===== src/rtl/move_sequencer_if.sv =====
// -----------------------------------------------------------------------------
// move_sequencer_if
// Bundles the request, handshake and committed-position signals of the
// move_sequencer.
//   slave  modport : used by move_sequencer (requests/checker results in,
//                    enables/handshake/position/status out)
//   master modport : used by whatever drives the sequencer (player input,
//                    gravity, test-position calculator, collision checker)
// Signals:
//   start, fall_tick, left_req, right_req, down_req, rotate_req, drop_req
//   test_pos_x, test_pos_y, test_rot        candidate position
//   chk_done, chk_ok                        collision checker result
//   fall_en .. drop_en                      one-hot move select
//   chk_req                                 collision check start pulse
//   ctrl_pos_x, ctrl_pos_y, ctrl_rot        committed position
//   active, lock_pulse, game_over           piece status
// Width macros BITS_X_POS / BITS_Y_POS / BITS_ROT default to 4 / 5 / 2.
// -----------------------------------------------------------------------------
`ifndef BITS_X_POS
`define BITS_X_POS 4
`endif
`ifndef BITS_Y_POS
`define BITS_Y_POS 5
`endif
`ifndef BITS_ROT
`define BITS_ROT 2
`endif

interface move_sequencer_if;
    logic                   start;
    logic                   fall_tick;
    logic                   left_req;
    logic                   right_req;
    logic                   down_req;
    logic                   rotate_req;
    logic                   drop_req;
    logic [`BITS_X_POS-1:0] test_pos_x;
    logic [`BITS_Y_POS-1:0] test_pos_y;
    logic [`BITS_ROT-1:0]   test_rot;
    logic                   chk_done;
    logic                   chk_ok;
    logic                   fall_en;
    logic                   left_en;
    logic                   right_en;
    logic                   down_en;
    logic                   rotate_en;
    logic                   drop_en;
    logic                   chk_req;
    logic [`BITS_X_POS-1:0] ctrl_pos_x;
    logic [`BITS_Y_POS-1:0] ctrl_pos_y;
    logic [`BITS_ROT-1:0]   ctrl_rot;
    logic                   active;
    logic                   lock_pulse;
    logic                   game_over;

    modport slave (
        input  start, fall_tick, left_req, right_req, down_req, rotate_req, drop_req,
        input  test_pos_x, test_pos_y, test_rot, chk_done, chk_ok,
        output fall_en, left_en, right_en, down_en, rotate_en, drop_en, chk_req,
        output ctrl_pos_x, ctrl_pos_y, ctrl_rot, active, lock_pulse, game_over
    );

    modport master (
        output start, fall_tick, left_req, right_req, down_req, rotate_req, drop_req,
        output test_pos_x, test_pos_y, test_rot, chk_done, chk_ok,
        input  fall_en, left_en, right_en, down_en, rotate_en, drop_en, chk_req,
        input  ctrl_pos_x, ctrl_pos_y, ctrl_rot, active, lock_pulse, game_over
    );
endinterface


===== src/rtl/move_sequencer.sv =====
// -----------------------------------------------------------------------------
// move_sequencer
// Per-piece move controller for the active Tetris block. Player and gravity
// requests are latched as pending flags and granted one at a time (priority
// fall > down > left > right > rotate > drop) as a one-hot enable to the
// test-position calculator. Each grant runs a chk_req/chk_done handshake with
// the collision checker; an accepted candidate is committed into ctrl_*, a
// rejected fall/down locks the piece. Drop repeats down moves until rejected.
// Ports:
//   clk  : system clock
//   rst  : asynchronous, active-high reset
//   bus  : move_sequencer_if.slave (requests, checker result, enables,
//          chk_req, committed position, active / lock_pulse / game_over)
// Configuration macro: AUTO_REPEAT_EN -- when defined, holding left/right
// longer than DAS_CYCLES re-requests the move every ARR_CYCLES (requires
// ARR_CYCLES <= DAS_CYCLES). Undefined: only rising edges request moves.
// -----------------------------------------------------------------------------
`ifndef BITS_X_POS
`define BITS_X_POS 4
`endif
`ifndef BITS_Y_POS
`define BITS_Y_POS 5
`endif
`ifndef BITS_ROT
`define BITS_ROT 2
`endif

module move_sequencer #(
    parameter logic [`BITS_X_POS-1:0] SPAWN_X    = `BITS_X_POS'(4),
    parameter logic [`BITS_Y_POS-1:0] SPAWN_Y    = `BITS_Y_POS'(0),
    parameter logic [`BITS_ROT-1:0]   SPAWN_ROT  = `BITS_ROT'(0),
    parameter int                     DAS_CYCLES = 16,
    parameter int                     ARR_CYCLES = 4
) (
    input  logic              clk,
    input  logic              rst,
    move_sequencer_if.slave   bus
);

    // Pending-flag / enable bit positions; lower index wins arbitration.
    localparam int P_FALL  = 0;
    localparam int P_DOWN  = 1;
    localparam int P_LEFT  = 2;
    localparam int P_RIGHT = 3;
    localparam int P_ROT   = 4;
    localparam int P_DROP  = 5;

    localparam logic [5:0] EN_DOWN = 6'b000010;
    localparam logic [5:0] EN_DROP = 6'b100000;

`ifdef AUTO_REPEAT_EN
    localparam bit REP_EN = 1'b1;
`else
    localparam bit REP_EN = 1'b0;
`endif

    localparam int                CNT_W    = $clog2(DAS_CYCLES + 1);
    localparam logic [CNT_W-1:0]  C_DAS    = CNT_W'(DAS_CYCLES);
    // Reloading here makes the counter hit C_DAS again ARR_CYCLES later.
    localparam logic [CNT_W-1:0]  C_RELOAD = CNT_W'(DAS_CYCLES - ARR_CYCLES + 1);

    typedef enum logic [2:0] {
        S_IDLE,
        S_SPAWN,
        S_WAITS,
        S_ISSUE,
        S_WAIT,
        S_DROP,
        S_LOCK
    } state_t;

    state_t                 r_state;
    logic [5:0]             r_pend;
    logic [5:0]             r_en;
    logic                   r_chk_req;
    logic [`BITS_X_POS-1:0] r_pos_x;
    logic [`BITS_Y_POS-1:0] r_pos_y;
    logic [`BITS_ROT-1:0]   r_rot;
    logic                   r_active;
    logic                   r_lock;
    logic                   r_game_over;
    logic                   r_drop_mode;
    logic                   r_prev_left;
    logic                   r_prev_right;
    logic                   r_prev_down;
    logic                   r_prev_rot;
    logic                   r_prev_drop;
    logic [CNT_W-1:0]       r_rep_cnt;
    logic                   r_rep_dir;   // 1 = right, 0 = left

    logic                   w_left_rise;
    logic                   w_right_rise;
    logic                   w_rep_held;
    logic                   w_rep_fire;
    logic [5:0]             w_edge;
    logic [5:0]             w_set;
    logic [5:0]             w_grant;

    assign w_left_rise  = bus.left_req  & ~r_prev_left;
    assign w_right_rise = bus.right_req & ~r_prev_right;

    // Auto-repeat counter: 1 on the press edge, counts held cycles, fires at
    // C_DAS and then every ARR_CYCLES. Restarts on release or on a new press
    // in either direction.
    assign w_rep_held = r_rep_dir ? bus.right_req : bus.left_req;
    assign w_rep_fire = REP_EN && (r_rep_cnt == C_DAS) && w_rep_held &&
                        !w_left_rise && !w_right_rise;

    always_ff @(posedge clk or posedge rst) begin
        if (rst) begin
            r_rep_cnt <= '0;
            r_rep_dir <= 1'b0;
        end else if (w_left_rise || w_right_rise) begin
            r_rep_cnt <= CNT_W'(1);
            r_rep_dir <= w_right_rise;
        end else if (!w_rep_held) begin
            r_rep_cnt <= '0;
        end else if (r_rep_cnt == C_DAS) begin
            r_rep_cnt <= C_RELOAD;
        end else if (r_rep_cnt != '0) begin
            r_rep_cnt <= r_rep_cnt + CNT_W'(1);
        end
    end

    always_comb begin
        w_edge          = '0;
        w_edge[P_FALL]  = bus.fall_tick;
        w_edge[P_DOWN]  = bus.down_req   & ~r_prev_down;
        w_edge[P_LEFT]  = w_left_rise    | (w_rep_fire & ~r_rep_dir);
        w_edge[P_RIGHT] = w_right_rise   | (w_rep_fire &  r_rep_dir);
        w_edge[P_ROT]   = bus.rotate_req & ~r_prev_rot;
        w_edge[P_DROP]  = bus.drop_req   & ~r_prev_drop;
    end

    // Requests only mean something for a piece in play, and are swallowed
    // while a hard drop is running.
    assign w_set   = (r_active && !r_drop_mode) ? w_edge : 6'b0;

    // Isolate the lowest set pending bit = highest-priority request.
    assign w_grant = r_pend & (~r_pend + 6'd1);

    always_ff @(posedge clk or posedge rst) begin
        if (rst) begin
            r_state      <= S_IDLE;
            r_pend       <= '0;
            r_en         <= '0;
            r_chk_req    <= 1'b0;
            r_pos_x      <= '0;
            r_pos_y      <= '0;
            r_rot        <= '0;
            r_active     <= 1'b0;
            r_lock       <= 1'b0;
            r_game_over  <= 1'b0;
            r_drop_mode  <= 1'b0;
            r_prev_left  <= 1'b0;
            r_prev_right <= 1'b0;
            r_prev_down  <= 1'b0;
            r_prev_rot   <= 1'b0;
            r_prev_drop  <= 1'b0;
        end else begin
            r_prev_left  <= bus.left_req;
            r_prev_right <= bus.right_req;
            r_prev_down  <= bus.down_req;
            r_prev_rot   <= bus.rotate_req;
            r_prev_drop  <= bus.drop_req;
            r_pend       <= r_pend | w_set;
            r_chk_req    <= 1'b0;
            r_lock       <= 1'b0;

            case (r_state)
                S_IDLE: begin
                    if (!r_active && !r_game_over && bus.start) begin
                        r_pos_x   <= SPAWN_X;
                        r_pos_y   <= SPAWN_Y;
                        r_rot     <= SPAWN_ROT;
                        r_chk_req <= 1'b1;
                        r_state   <= S_SPAWN;
                    end else if (r_active && (r_pend != 6'b0)) begin
                        r_pend <= (r_pend & ~w_grant) | w_set;
                        if (w_grant[P_DROP]) begin
                            // Drop itself is never checked; it just starts
                            // the chain of down moves.
                            r_en        <= EN_DROP;
                            r_drop_mode <= 1'b1;
                            r_state     <= S_DROP;
                        end else begin
                            r_en      <= w_grant;
                            r_chk_req <= 1'b1;
                            r_state   <= S_ISSUE;
                        end
                    end
                end
                S_SPAWN: begin
                    r_state <= S_WAITS;
                end
                S_WAITS: begin
                    if (bus.chk_done) begin
                        if (bus.chk_ok) begin
                            r_active <= 1'b1;
                        end else begin
                            r_game_over <= 1'b1;
                        end
                        r_state <= S_IDLE;
                    end
                end
                S_ISSUE: begin
                    r_state <= S_WAIT;
                end
                S_WAIT: begin
                    if (bus.chk_done) begin
                        r_en <= '0;
                        if (bus.chk_ok) begin
                            r_pos_x <= bus.test_pos_x;
                            r_pos_y <= bus.test_pos_y;
                            r_rot   <= bus.test_rot;
                            r_state <= r_drop_mode ? S_DROP : S_IDLE;
                        end else if (r_en[P_FALL] || r_en[P_DOWN]) begin
                            // Piece cannot descend further: it locks here.
                            r_lock      <= 1'b1;
                            r_active    <= 1'b0;
                            r_pend      <= '0;
                            r_drop_mode <= 1'b0;
                            r_state     <= S_LOCK;
                        end else begin
                            r_state <= S_IDLE;
                        end
                    end
                end
                S_DROP: begin
                    r_en      <= EN_DOWN;
                    r_chk_req <= 1'b1;
                    r_state   <= S_ISSUE;
                end
                S_LOCK: begin
                    r_pend  <= '0;
                    r_state <= S_IDLE;
                end
                default: begin
                    r_state <= S_IDLE;
                end
            endcase
        end
    end

    assign bus.fall_en    = r_en[P_FALL];
    assign bus.down_en    = r_en[P_DOWN];
    assign bus.left_en    = r_en[P_LEFT];
    assign bus.right_en   = r_en[P_RIGHT];
    assign bus.rotate_en  = r_en[P_ROT];
    assign bus.drop_en    = r_en[P_DROP];
    assign bus.chk_req    = r_chk_req;
    assign bus.ctrl_pos_x = r_pos_x;
    assign bus.ctrl_pos_y = r_pos_y;
    assign bus.ctrl_rot   = r_rot;
    assign bus.active     = r_active;
    assign bus.lock_pulse = r_lock;
    assign bus.game_over  = r_game_over;

endmodule


===== src/flat_wrapper.sv =====
// flat-port wrapper written by rule: the top's interface ports become plain ports
module move_sequencer_flat 
#(
    parameter logic [`BITS_X_POS-1:0] SPAWN_X    = `BITS_X_POS'(4),
    parameter logic [`BITS_Y_POS-1:0] SPAWN_Y    = `BITS_Y_POS'(0),
    parameter logic [`BITS_ROT-1:0]   SPAWN_ROT  = `BITS_ROT'(0),
    parameter int                     DAS_CYCLES = 16,
    parameter int                     ARR_CYCLES = 4
)
  (clk, rst, bus_start, bus_fall_tick, bus_left_req, bus_right_req, bus_down_req, bus_rotate_req, bus_drop_req, bus_test_pos_x, bus_test_pos_y, bus_test_rot, bus_chk_done, bus_chk_ok, bus_fall_en, bus_left_en, bus_right_en, bus_down_en, bus_rotate_en, bus_drop_en, bus_chk_req, bus_ctrl_pos_x, bus_ctrl_pos_y, bus_ctrl_rot, bus_active, bus_lock_pulse, bus_game_over);
  move_sequencer_if bus_i ();
  input  logic clk;
  input  logic rst;
  input wire logic [$bits(bus_i.start)-1:0] bus_start;
  input wire logic [$bits(bus_i.fall_tick)-1:0] bus_fall_tick;
  input wire logic [$bits(bus_i.left_req)-1:0] bus_left_req;
  input wire logic [$bits(bus_i.right_req)-1:0] bus_right_req;
  input wire logic [$bits(bus_i.down_req)-1:0] bus_down_req;
  input wire logic [$bits(bus_i.rotate_req)-1:0] bus_rotate_req;
  input wire logic [$bits(bus_i.drop_req)-1:0] bus_drop_req;
  input wire logic [$bits(bus_i.test_pos_x)-1:0] bus_test_pos_x;
  input wire logic [$bits(bus_i.test_pos_y)-1:0] bus_test_pos_y;
  input wire logic [$bits(bus_i.test_rot)-1:0] bus_test_rot;
  input wire logic [$bits(bus_i.chk_done)-1:0] bus_chk_done;
  input wire logic [$bits(bus_i.chk_ok)-1:0] bus_chk_ok;
  output wire logic [$bits(bus_i.fall_en)-1:0] bus_fall_en;
  output wire logic [$bits(bus_i.left_en)-1:0] bus_left_en;
  output wire logic [$bits(bus_i.right_en)-1:0] bus_right_en;
  output wire logic [$bits(bus_i.down_en)-1:0] bus_down_en;
  output wire logic [$bits(bus_i.rotate_en)-1:0] bus_rotate_en;
  output wire logic [$bits(bus_i.drop_en)-1:0] bus_drop_en;
  output wire logic [$bits(bus_i.chk_req)-1:0] bus_chk_req;
  output wire logic [$bits(bus_i.ctrl_pos_x)-1:0] bus_ctrl_pos_x;
  output wire logic [$bits(bus_i.ctrl_pos_y)-1:0] bus_ctrl_pos_y;
  output wire logic [$bits(bus_i.ctrl_rot)-1:0] bus_ctrl_rot;
  output wire logic [$bits(bus_i.active)-1:0] bus_active;
  output wire logic [$bits(bus_i.lock_pulse)-1:0] bus_lock_pulse;
  output wire logic [$bits(bus_i.game_over)-1:0] bus_game_over;
  assign bus_i.start = bus_start;
  assign bus_i.fall_tick = bus_fall_tick;
  assign bus_i.left_req = bus_left_req;
  assign bus_i.right_req = bus_right_req;
  assign bus_i.down_req = bus_down_req;
  assign bus_i.rotate_req = bus_rotate_req;
  assign bus_i.drop_req = bus_drop_req;
  assign bus_i.test_pos_x = bus_test_pos_x;
  assign bus_i.test_pos_y = bus_test_pos_y;
  assign bus_i.test_rot = bus_test_rot;
  assign bus_i.chk_done = bus_chk_done;
  assign bus_i.chk_ok = bus_chk_ok;
  assign bus_fall_en = bus_i.fall_en;
  assign bus_left_en = bus_i.left_en;
  assign bus_right_en = bus_i.right_en;
  assign bus_down_en = bus_i.down_en;
  assign bus_rotate_en = bus_i.rotate_en;
  assign bus_drop_en = bus_i.drop_en;
  assign bus_chk_req = bus_i.chk_req;
  assign bus_ctrl_pos_x = bus_i.ctrl_pos_x;
  assign bus_ctrl_pos_y = bus_i.ctrl_pos_y;
  assign bus_ctrl_rot = bus_i.ctrl_rot;
  assign bus_active = bus_i.active;
  assign bus_lock_pulse = bus_i.lock_pulse;
  assign bus_game_over = bus_i.game_over;
  move_sequencer #(.SPAWN_X(SPAWN_X), .SPAWN_Y(SPAWN_Y), .SPAWN_ROT(SPAWN_ROT), .DAS_CYCLES(DAS_CYCLES), .ARR_CYCLES(ARR_CYCLES)) u_core (.clk(clk), .rst(rst), .bus(bus_i));
endmodule

===== config.mk =====
export PLATFORM = asap7
export DESIGN_NAME = move_sequencer_flat
export DESIGN_NICKNAME = d
export VERILOG_FILES = /design/src/rtl/move_sequencer_if.sv /design/src/rtl/move_sequencer.sv /design/src/flat_wrapper.sv
export SDC_FILE = /design/constraint.sdc
export NUM_CORES = 1
export LEC_CHECK = 0
export ABC_AREA = 1
export BUFFER_PORTS_ARGS = -buffer_cell BUFx2_ASAP7_75t_R
export CELL_PAD_IN_SITES_DETAIL_PLACEMENT = 0
export CELL_PAD_IN_SITES_GLOBAL_PLACEMENT = 2
export CORE_ASPECT_RATIO = 1.2
export CORE_MARGIN = 2
export CORE_UTILIZATION = 36
export CORNER = WC
export CTS_BUF_LIST = BUFx16f_ASAP7_75t_R
export CTS_CLUSTER_DIAMETER = 40
export DETAILED_ROUTE_END_ITERATION = 16
export PLACE_DENSITY = 0.79
export SYNTH_ARGS = -nofsm -noshare
export SYNTH_HDL_FRONTEND = slang
export SYNTH_SLANG_ARGS = --single-unit

===== constraint.sdc =====
# times in ps, capacitances in fF
create_clock -name clk -period 580 [get_ports clk]
set_clock_uncertainty 5 [all_clocks]
set_input_delay 174 -clock clk [delete_from_list [all_inputs] [get_ports clk]]
set_output_delay 174 -clock clk [all_outputs]
set_load 2 [all_outputs]

# After elaboration in Yosys (flattened, before gate mapping)
# Cells that the tools add are included.
# totals
reg_bits,36
latchBits,0
ramBits,0
mem_bits_ro,0
in_bits,22
output_inout_bits,21
mem_count,0
# op_classes
add_sub_neg,1
mul,0
n_div,0
n_lt_le_gt_ge,0
eq_ne,17
n_shift,0
mux,51
n_bitwise,17
n_reduce_logical,19
# ops
op,count
2-to-1 mux 6 bit,10
one-hot mux 6 bit (3 select lines),2
2-to-1 mux 3 bit,8
one-hot mux 3 bit (6 select lines),1
2-to-1 mux 1 bit,15
2-to-1 mux 5 bit,3
AND 6 bit,2
2-to-1 mux 4 bit,3
"!= test 2 bit, second input constant",6
NOT 6 bit,2
OR 6 bit,2
one-hot mux 5 bit (2 select lines),1
"== test 3 bit, second input constant",3
"!= test 2 x 1 -> 1 bit, second input constant",4
one-hot mux 4 bit (2 select lines),1
AND reduction 4 bit,2
AND reduction 7 bit,1
"adder 6 x 1 -> 6 bit, second input constant",1
"== test 3 x 2 -> 1 bit, second input constant",2
2-to-1 mux 2 bit,3
NOT 1 bit,6
one-hot mux 1 bit (2 select lines),3
AND reduction 3 bit,2
AND reduction 6 bit,1
other kinds (11),21

# Depth between registers and ports, before layout
# Gate-level depths: netlist of run 1.
# logic_depth
word_depth,9
ltp_mapped,9
ltp_nobuf,7

# Worst setup path after synthesis of run 1
# OpenSTA, ideal clock, no wires.
# synth_timing
kind,input -> register
startpoint,input bus_chk_done
endpoint,register u_core.r_pend[3]
t_arrival_ps,389.5
required_ps,536.5
setup_slack_ps,147.0
path_stages,7
path_buffers,0
path_cell_list,INVx1 > NOR2x1 > NAND2x1 > NAND2x1 > NAND2x1 > NOR2x1 > OAI21x1
# synth_between
elab_chain_cells,2
# synth_lines
item,line,rtl
start: declaration,flat_wrapper.sv:24,input wire logic [$bits(bus_i.chk_done)-1:0] bus_chk_done;
2-to-1 mux 6 bit,move_sequencer.sv:210,if (bus.chk_done) begin
one-hot mux 6 bit (3 select lines),move_sequencer.sv:170,case (r_state)
end signal: assignment,move_sequencer.sv:166,r_pend <= r_pend | w_set;
end signal: assignment,move_sequencer.sv:179,r_pend <= (r_pend & ~w_grant) | w_set;
end: declaration,move_sequencer.sv:73,logic [5:0] r_pend;
# Every way passes these cells.
# A chain may end at the register's enable or synchronous reset.

# Worst setup path after layout of run 1
# layout_timing
startpoint,"register u_core.r_active, in the netlist u_core.bus.active"
endpoint,output bus_active
# layout_rtl
item,line,rtl
start: declaration,move_sequencer.sv:79,logic r_active;
start signal: assignment,move_sequencer.sv:151,r_active <= 1'b0;
start signal: assignment,move_sequencer.sv:199,r_active <= 1'b1;
start signal: assignment,move_sequencer.sv:220,r_active <= 1'b0;
end: declaration,flat_wrapper.sv:36,output wire logic [$bits(bus_i.active)-1:0] bus_active;
# No word-level cell between the ends.

==> results by group, run 1 <==
Routing
  – First drt pass iteration count: 3
  – WL final: 668 um
  – Vias per std cell: 5.34
  – Vias after detailed routing: 2141
  – Post-route DRC: 0
  – Antenna Nets Post-Route: 0
  – DR WL/cell: 1.67 um
  – Initial DRC count: 46

Floorplan
  – Initial core utilization: 37.6%
  – Die Height: 14.4 um
  – Row count: 37
  – Die X: about 13 um
  – Die area: 182 um2
  – Core area: 85.8 um2
  – Number of I/O pins: 43

Synthesis
  – Mapped Avg Cell Area: around 0.13 um2
  – Most common cell in the synthesized netlist: INVx1
  – Post-synth ARST share: 100%
  – Synth top area share: between 40% and 50%
  – Post-synthesis cell area: 32.3 um2
  – Ys flop type: DFFASRHQNx1
  – Syn. warnings: 1
  – Synth top area cells: DFFASRHQNx1, OAI21x1, NAND2x1, NOR2x1, AOI21x1
  – Synth Instances: about 240
  – Post-synth top cells: INVx1, NAND2x1, OAI21x1
  – Synth Register Bits: 36
  – Register area share after synthesis: between 40 and 50%
  – Yosys cell types: 23
  – Synth area leader: DFFASRHQNx1

Timing
  – RSZ-0062 raised after global routing: no
  – Final min period: 470 ps
  – Slew HR: 23.0%
  – Fin crit share: between 80% and 90%
  – Worst-Margin Slew: 246 ps
  – Post-Route Setup TNS: 0 ps
  – Final Max Slew Viols: 0
  – Final hold vios: 0
  – Final setup viols: 0
  – Fmax: 2.13 GHz

Clocking
  – Root Buffer: BUFx16f
  – Total CTS buffers: 5
  – Clock latency at the later pin of the worst-skew pair: around 55 ps
  – Max clock buf depth: 2
  – CTS tree: done
  – Hold-fix buffers, CTS: 0
  – Clock slew at reported path FFs: roughly 14 ps
  – Clock sink count: 36
  – H-tree Lvls: 2
  – Number of buffers inserted by post-CTS setup repair: 0
  – Resized cells post-CTS: 0

Global routing
  – Total gr overflow: 0
  – Vias in the first global route: 2176
  – Gr usage total: 4.76%
  – First-pass GRT wire length: between 1000 and 1500 um
  – Largest net degree at the start of global routing: 37

Flow run
  – Max Cap Viol: 0

Setup path
  – Critical Path RT: 401 ps
  – Setup CP Type: reg -> out
  – Crit end category: output pin
  – Crit Path Max Fanout: 5
  – Critical Path AT: 291 ps
  – CP peak stage delay: between 100 and 150 ps
  – Worst Setup Start Kind: flip-flop
  – Crit path max-delay cell type: DFFASRHQNx1
  – CP cell instances: INVx1, BUFx2

Pwr
  – Power per cell area: 8830 mW/mm2
  – P_leak: 371 nW
  – Worst ir drop on vdd: approximately 2500 uV

Layout
  – Final core utilization: 47.3%
  – Share of layout cells above drive strength 1: 20.5%
  – Layout Area Growth over Synthesis: 25.7%
  – Nets: 348
  – Filler cells: 498
  – Non-Filler Instances: between 400 and 500
  – Antenna diodes: 0

Placed design
  – Post-DP HPWL: 537 um
  – Gp weighted congestion: 0.523
  – IO buf count: 42
  – Placed cell count: 393

Outcome
  – Status: completed

Hold path
  – HP Class: reg -> reg
## cells in the final DEF (no fill, tap or decap)
| cell type | netlist | routed |
|---|---|---|
| BUFx2 | 4 | 48 |
| INVx1 | 42 | 43 |
| NAND2x1 | 37 | 37 |
| OAI21x1 | 37 | 37 |
| DFFASRHQNx1 | 36 | 36 |
| TIEHIx1 | 1 | 36 |
| NOR2x1 | 34 | 34 |
| AOI21x1 | 17 | 17 |
| AND2x2 | 7 | 7 |
| AO21x1 | 5 | 5 |
| AND3x1 | 5 | 5 |
| BUFx16f | 0 | 5 |
| NAND3x1 | 4 | 4 |
| INVx2 | 1 | 3 |
| NOR2x2 | 2 | 2 |
| NOR3x1 | 2 | 2 |
| NAND2x2 | 1 | 1 |
| AOI211x1 | 1 | 1 |
| OR5x1 | 1 | 1 |
| OR3x1 | 1 | 1 |
| OA21x2 | 1 | 1 |
| AOI22x1 | 1 | 1 |
## state kept, by name, indices dropped and copies added, names as in the netlist, 2 cells and up
register,flops
u_core.bus.ctrl_pos_x,4
u_core.bus.ctrl_pos_y,5
u_core.r_en,6
u_core.bus.ctrl_rot,2
u_core.r_pend,6
u_core.r_state,3
## where the power goes
group / internal [mW] / switching, mW / total [mW]
registers: 0.0783 / 0.0143 / 0.0927
clock network: 0.0472 / 0.0240 / 0.0713
logic: 0.0660 / 0.128 / 0.194
total: 0.191 / 0.166 / 0.358
## cells by family after synthesis
logic type             after synthesis  synth area share (%)
DFF                                 36                  42.3
other                                1                 0.136
buffers and inverters               50                  7.95
AOI/OAI and AO/OA                   62                  22.2
and+or+nand+nor                     94                  27.5
## path summary, 6_finish.rpt
check	from	to	slack, ps	depth (start not counted)
worst max-delay path	u_core.bus.active	bus_active	110	2
worst min-delay path	u_core.bus.ctrl_pos_x[2]	u_core.bus.ctrl_pos_x[2]	90	3
max in group asynchronous	rst	u_core.bus.game_over	340	2
worst min register to register	u_core.bus.ctrl_pos_x[2]	u_core.bus.ctrl_pos_x[2]	90	3
min in group asynchronous	rst	u_core.bus.ctrl_pos_y[2]	177	2
worst max register to register	u_core.r_state[0]	u_core.bus.ctrl_pos_x[1]	112	7
## per-layer routing
layer | routed length [um] | part of all wire [%] | track usage [%]
M2 | 248 | 37 | 9.39
M3 | 349 | 52 | 10.2
M5 | 24 | 3.6 | 1.63
M4 | 46 | 6.9 | 1.92
M6 | 0 | 0 | 0
M7 | 0 | 0 | 0
## area by class of cell
type	instances	area [um2]	share of cell area (%)
multi-input combinational	156	16.0	39.5
sequential	36	13.6	33.6
timing repair buffer	48	3.50	8.63
tap	74	2.16	5.32
inverter	43	1.91	4.71
clock buffer	5	1.60	3.95
tie	36	1.57	3.88
clock inverter	3	0.146	0.359
## stage by stage
stage          setup slack [ps]  hold WS, ps  power [mW]  cell area (um2)
3_3_place_gp               96.1         89.4       0.291             38.8
4_1_cts                     104         90.7       0.364             40.6
2_1_floorplan               147         84.0       0.258             33.8
6_report                    110         89.8       0.358             40.6
3_5_place_dp               90.7         90.6       0.291             38.8
5_1_grt                    83.9         95.1       0.377             40.6
## worst max-delay path, delay by kind of cell, from the launching register on
kind	cells	cell delay [ps]
flops	1	126
buf+inv	2	109
(Power assumes the default switching activity.)
==> run 2: changes to the inputs <==
- ABC_AREA: 1 -> 0
- PLACE_DENSITY: 0.79 -> 0.78
- clock period: 580 -> 436 ps (I/O delays scaled with it)
==> results by group, run 2 <==
Timing
  – Final Max Slew Viols: 0 (unchanged)
  – Worst-Margin Slew: 244 ps (-2.04 ps)
  – Final hold vios: 0 (unchanged)
  – WHS: 74.0 ps (-15.8 ps)
  – Final min period: 399 ps
  – Final setup viols: 0 (unchanged)
  – RSZ-0062 raised after global routing: no
  – Fin crit share: 91.5%
  – Fmax: 2.51 GHz
  – Final WS setup: 36.9 ps (-73.6 ps)
  – Slew HR: 23.6% (+0.64 points)
  – Post-Route Setup TNS: 0 ps (unchanged)

Pwr
  – Total power: 456 uW (+27%)
  – Worst ir drop on vdd: 2720 uV (+9.5%)
  – P_leak: 352 nW (-5.1%)
  – Power per cell area: 12600 mW/mm2 (+43%)

Routing
  – Antenna Nets Post-Route: 0 (unchanged)
  – DR WL/cell: 1.74 um (+4.5%)
  – DR WL M3: 271 um (-22%)
  – Post-route DRC: 0 (unchanged)
  – First drt pass iteration count: 3 (unchanged)
  – WL M2: 260 um (+4.8%)
  – Vias after detailed routing: 1948 (-9.0%)
  – Initial DRC count: 81 (+76%)
  – WL M4: 48 um (+4.3%)
  – Top Metal Used: M5
  – Vias per std cell: 5.66 (+6.1%)
  – WL final: 599 um (-10%)

Clocking
  – H-tree Lvls: 2 (unchanged)
  – Resized cells post-CTS: 0 (unchanged)
  – Clock slew at reported path FFs: 16 ps (about the same)
  – CTS tree: done
  – Clock sink count: 36 (unchanged)
  – Number of buffers inserted by post-CTS setup repair: 0 (unchanged)
  – Hold-fix buffers, CTS: 0 (unchanged)
  – Root Buffer: BUFx16f
  – Max clock buf depth: 2 (unchanged)
  – Total CTS buffers: 5 (unchanged)
  – Clock latency at the later pin of the worst-skew pair: 56 ps (about the same)

Setup path
  – Crit Path Max Fanout: 11 (+6)
  – Setup CP Type: reg -> reg
  – Reg2Reg Launch Point: u_core.r_state[1]
  – Critical Path RT: 453 ps (+52 ps)
  – Worst Setup Start Kind: flip-flop
  – Crit end category: flip-flop
  – Worst setup path startpoint: u_core.r_state[1]
  – Critical Path AT: 417 ps (+126 ps)

Flow run
  – Max Cap Viol: 0 (unchanged)

Global routing
  – Largest net degree at the start of global routing: 37 (unchanged)
  – Gr usage total: 4.57% (-0.19 points)
  – Vias in the first global route: 1845 (-15%)
  – Total gr overflow: 0 (unchanged)
  – First-pass GRT wire length: 954 um (-14%)

Placed design
  – Post-Place Setup Slack: 13.4 ps (-77.2 ps)
  – DP Area: 34.2 um2 (-12%)
  – Gp weighted congestion: 0.517 (-1.1%)
  – Placed cell count: 336 (-15%)
  – IO buf count: 42 (unchanged)
  – Post-DP HPWL: 476 um (-11%)

Floorplan
  – Die area: 164 um2 (-9.6%)
  – Die X: 12.0 um (-4.8%)
  – Number of I/O pins: 43 (unchanged)
  – Core area: 75.0 um2 (-13%)
  – Initial core utilization: 37.2% (-0.39 points)
  – Row count: 35 (-5.4%)
  – Die Height: 13.6 um (-5.0%)

Synthesis
  – Syn. warnings: 1 (unchanged)
  – Synth top area share: 48.9% (+6.6 points)
  – Post-synth ARST share: 100% (unchanged)
  – Register area share after synthesis: 48.9% (+6.6 points)
  – Ys flop type: DFFASRHQNx1
  – Synth area leader: DFFASRHQNx1
  – Synth Instances: 189 (-22%)
  – Yosys cell types: 35 (+52%)
  – Most common cell in the synthesized netlist: DFFASRHQNx1
  – Synth top area cells: DFFASRHQNx1, AND3x1, INVx1, AO21x1, NAND2x1
  – Mapped Avg Cell Area: 0.148 um2 (+11%)
  – Synth Register Bits: 36 (unchanged)
  – Post-synthesis cell area: 27.9 um2 (-13%)
  – Post-synth top cells: DFFASRHQNx1, INVx1, AND3x1

Outcome
  – Status: completed

Layout
  – Final std cell area, no fill: 36.0 um2 (-11%)
  – Nets: 295 (-15%)
  – Non-Filler Instances: 344 (-14%)
  – Layout Area Growth over Synthesis: 29.0%
  – Filler cells: 404 (-19%)
  – Most frequent cells in the layout: BUFx2, DFFASRHQNx1, TIEHIx1, INVx1, AND3x1
  – Multi-input logic area: 11.5 um2 (-28%)
  – Register area: 13.6 um2 (unchanged)
  – Leading cell type in the layout, fill and taps excluded: BUFx2
  – Antenna diodes: 0 (unchanged)
  – Share of layout cells above drive strength 1: 35.8% (+15 points)
  – Final core utilization: 48.0% (+0.76 points)

Hold path
  – Worst min-delay path startpoint: bus_right_req
  – HP Class: in -> reg
==> run 2: changes by cell type after synthesis, moves of 4 or more <==
cell,before,now
OA21x2,1,9
INVx1,42,31
AOI21x1,17,7
AO21x2,0,5
OAI21x1,37,8
NOR2x1,34,3
BUFx3,1,5
NAND2x1,37,11
AO21x1,5,11
AND3x1,5,19
==> run 2: cell families after synthesis <==
| family | synth area share (%) |
|---|---|
| AO/OA/AOI/OAI | 20.8 |
| flip-flops | 48.9 |
| buffers and inverters | 9.81 |
| AND/OR/NAND/NOR | 20.4 |
| other | 0.157 |
==> run 2: final cells by class <==
type | count | share of cell area (%)
inverter | 33 | 4.21
tap | 70 | 5.66
tie | 36 | 4.37
clock inverter | 3 | 0.607
sequential | 36 | 37.9
multi-input combinational | 107 | 31.9
clock buffer | 5 | 4.45
timing repair buffer | 54 | 10.9
==> run 2: where the power goes <==
part           internal (mW)  switching [mW]  total [mW]  leakage (nW)
combinational          0.103           0.124       0.227           236
clock                 0.0638          0.0327      0.0965          38.5
sequential             0.110          0.0220       0.132          78.0
total                  0.276           0.179       0.456           352
==> run 2: layer usage <==
| metal | up-vias | global-route usage [%] |
|---|---|---|
| M1 | 769 | - |
| M2 | 1070 | 10.5 |
| M3 | 95 | 8.57 |
| M4 | 14 | 2.00 |
| M5 | 0 | 1.29 |
| M6 | 0 | 0 |
| M7 | - | 0 |
==> run 2: worst max-delay path, cell delays in order (launching register included) <==
cell and delay [ps]:
DFFASRHQNx1 132, NAND3x2 45, NOR2x1 37, NOR3x1 67, AND3x1 55, AO21x1 25
==> run 2: worst paths after layout <==
kind                                            end  slack, ps  depth (start not counted)
min reg2reg                          u_core.r_en[5]         78                          1
min in group asynchronous  u_core.bus.ctrl_pos_x[1]        135                          2
max in group asynchronous  u_core.bus.ctrl_pos_y[1]        241                          2
max reg2reg                u_core.bus.ctrl_pos_y[2]         37                          5
max                        u_core.bus.ctrl_pos_y[2]         37                          5
min                             u_core.r_prev_right         74                          1
==> run 3: changes to the inputs <==
- clock period: 436 -> 410 ps (I/O delays scaled with it)
==> results by group, run 3 (synthesis gave the netlist of run 2 again) <==
Outcome
  – Status: completed

Global routing
  – Gr usage total: 4.57% (about the same)
  – Vias in the first global route: 1852 (+0.38%)
  – GR Util M2: 10.6% (+0.15 points)
  – M3 Use GR: 8.49% (-0.075 points)
  – First-pass GRT wire length: 952 um (-0.21%)
  – Largest net degree at the start of global routing: 37 (unchanged)
  – Gr busiest metal: M2
  – Total gr overflow: 0 (unchanged)
  – GR Layer Usage M4: 1.76% (-0.24 points)

Setup path
  – Critical Path AT: 407 ps (-9 ps)
  – Reg2Reg Launch Point: u_core.r_state[1]
  – Crit end category: flip-flop
  – Setup CP Type: reg -> reg
  – Crit Path Max Fanout: 12 (+1)
  – Critical Path RT: 422 ps (-32 ps)
  – Worst Setup Start Kind: flip-flop
  – Worst setup path startpoint: u_core.r_state[1]

Floorplan
  – Row count: 35 (unchanged)
  – Die X: 12.0 um (unchanged)
  – Core area: 75.0 um2 (unchanged)
  – Number of I/O pins: 43 (unchanged)
  – Die Height: 13.6 um (unchanged)
  – Die area: 164 um2 (unchanged)
  – Initial core utilization: 37.2% (unchanged)

Routing
  – Vias per std cell: 5.57 (-1.7%)
  – Post-route DRC: 0 (unchanged)
  – First drt pass iteration count: 2 (-1)
  – Vias after detailed routing: 1937 (-0.56%)
  – WL final: 594 um (-0.83%)
  – DR WL/cell: 1.71 um (-2.0%)
  – Antenna Nets Post-Route: 0 (unchanged)
  – Initial DRC count: 56 (-31%)

Placed design
  – Post-DP HPWL: 479 um (+0.63%)
  – IO buf count: 42 (unchanged)
  – Gp weighted congestion: 0.522 (+0.93%)

Hold path
  – HP Class: in -> reg
  – Worst min-delay path startpoint: bus_rotate_req

Timing
  – Slew HR: 26.9% (+3.2 points)
  – Post-Route Setup TNS: 0 ps (unchanged)
  – Final hold vios: 0 (unchanged)
  – Fin crit share: 96.6% (+5.0 points)
  – Final min period: 396 ps (-3.16 ps)
  – Fmax: 2.53 GHz (+0.80%)
  – Worst-Margin Slew: 234 ps (-10.3 ps)
  – Final setup viols: 0 (unchanged)
  – RSZ-0062 raised after global routing: no
  – Final Max Slew Viols: 0 (unchanged)
  – WHS: 66.8 ps (-7.18 ps)

Pwr
  – P_leak: 360 nW (+2.0%)
  – Worst ir drop on vdd: 3060 uV (+13%)
  – Total power: 493 uW (+8.1%)
  – Power per cell area: 13500 mW/mm2 (+6.7%)

Layout
  – Final core utilization: 48.7% (+0.62 points)
  – Filler cells: 446 (+10%)
  – Antenna diodes: 0 (unchanged)
  – Nets: 299 (+1.4%)
  – Most frequent cells in the layout: BUFx2, DFFASRHQNx1, TIEHIx1, INVx1, AND3x1
  – Layout Area Growth over Synthesis: 30.7%
  – Leading cell type in the layout, fill and taps excluded: BUFx2
  – Share of layout cells above drive strength 1: 37.1% (+1.3 points)

Clocking
  – Max clock buf depth: 2 (unchanged)
  – Root Buffer: BUFx16f
  – Hold-fix buffers, CTS: 0 (unchanged)
  – CTS tree: done
  – Clock latency at the later pin of the worst-skew pair: 55 ps (about the same)
  – H-tree Lvls: 2 (unchanged)
  – Clock slew at reported path FFs: 15 ps (about the same)
  – Total CTS buffers: 5 (unchanged)
  – Clock sink count: 36 (unchanged)

Flow run
  – Max Cap Viol: 0 (unchanged)
run 3: changes by cell type in the layout (fill, tap and decap cells not counted):
cell and delta:
INVx2 +1, NOR3x2 +1, INVx4 -1, NOR3x1 -1
BUFx2 +3, BUFx6f +1
run 3: final timing paths:
check / to / slack, ps / depth (start not counted)
min in group asynchronous: u_core.r_en[4] / 126 / 2
max in group asynchronous: u_core.r_state[0] / 227 / 2
min: u_core.r_prev_rot / 67 / 1
min reg2reg: u_core.r_en[3] / 77 / 1
max: u_core.bus.lock_pulse / 14 / 4
max reg2reg: u_core.bus.lock_pulse / 14 / 4
run 3: through the flow:
| step | instances | setup WS, ps | instance area (um2) |
|---|---|---|---|
| floorplan | 224 | 33.9 | 29.5 |
| global placement | 340 | -7.30 | 34.6 |
| detailed placement | 340 | -5.20 | 34.6 |
| CTS | 348 | 11.2 | 36.4 |
| global route | 348 | 3.85 | 36.5 |
| finish | 348 | 14.0 | 36.5 |
run 3: area by class of cell:
| type | count | area, um2 | share of cell area (%) |
|---|---|---|---|
| Inverter | 33 | 1.52 | 4.15 |
| Timing Repair Buffer | 58 | 4.30 | 11.8 |
| Multi-Input combinational cell | 107 | 11.6 | 31.9 |
| Tie cell | 36 | 1.57 | 4.31 |
| Sequential cell | 36 | 13.6 | 37.4 |
| Tap cell | 70 | 2.04 | 5.59 |
| Clock buffer | 5 | 1.60 | 4.39 |
| Clock inverter | 3 | 0.190 | 0.519 |
run 3: repair_timing:
item	CTS	global route
gates resized for setup	0	1
setup buffers	0	0
setup endpoints to repair	0	10
run 3: where the power goes:
part           switching (mW)  leakage [nW]  internal (mW)
clock                  0.0347          37.8         0.0674
sequential             0.0224          78.0          0.117
combinational           0.135           244          0.116
run 3: worst max-delay path, stage by stage (launching register included):
cell         delay (ps)
DFFASRHQNx1         129
BUFx2                54
AND2x2               38
AND2x2               61
AND3x1               68
run 3: layer usage:
metal  wire length (um)  part of all wire [%]
M2                  268                    45
M3                  263                    44
M4                   42                   7.1
M5                   20                   3.4
M6                    0                     0
M7                    0                     0
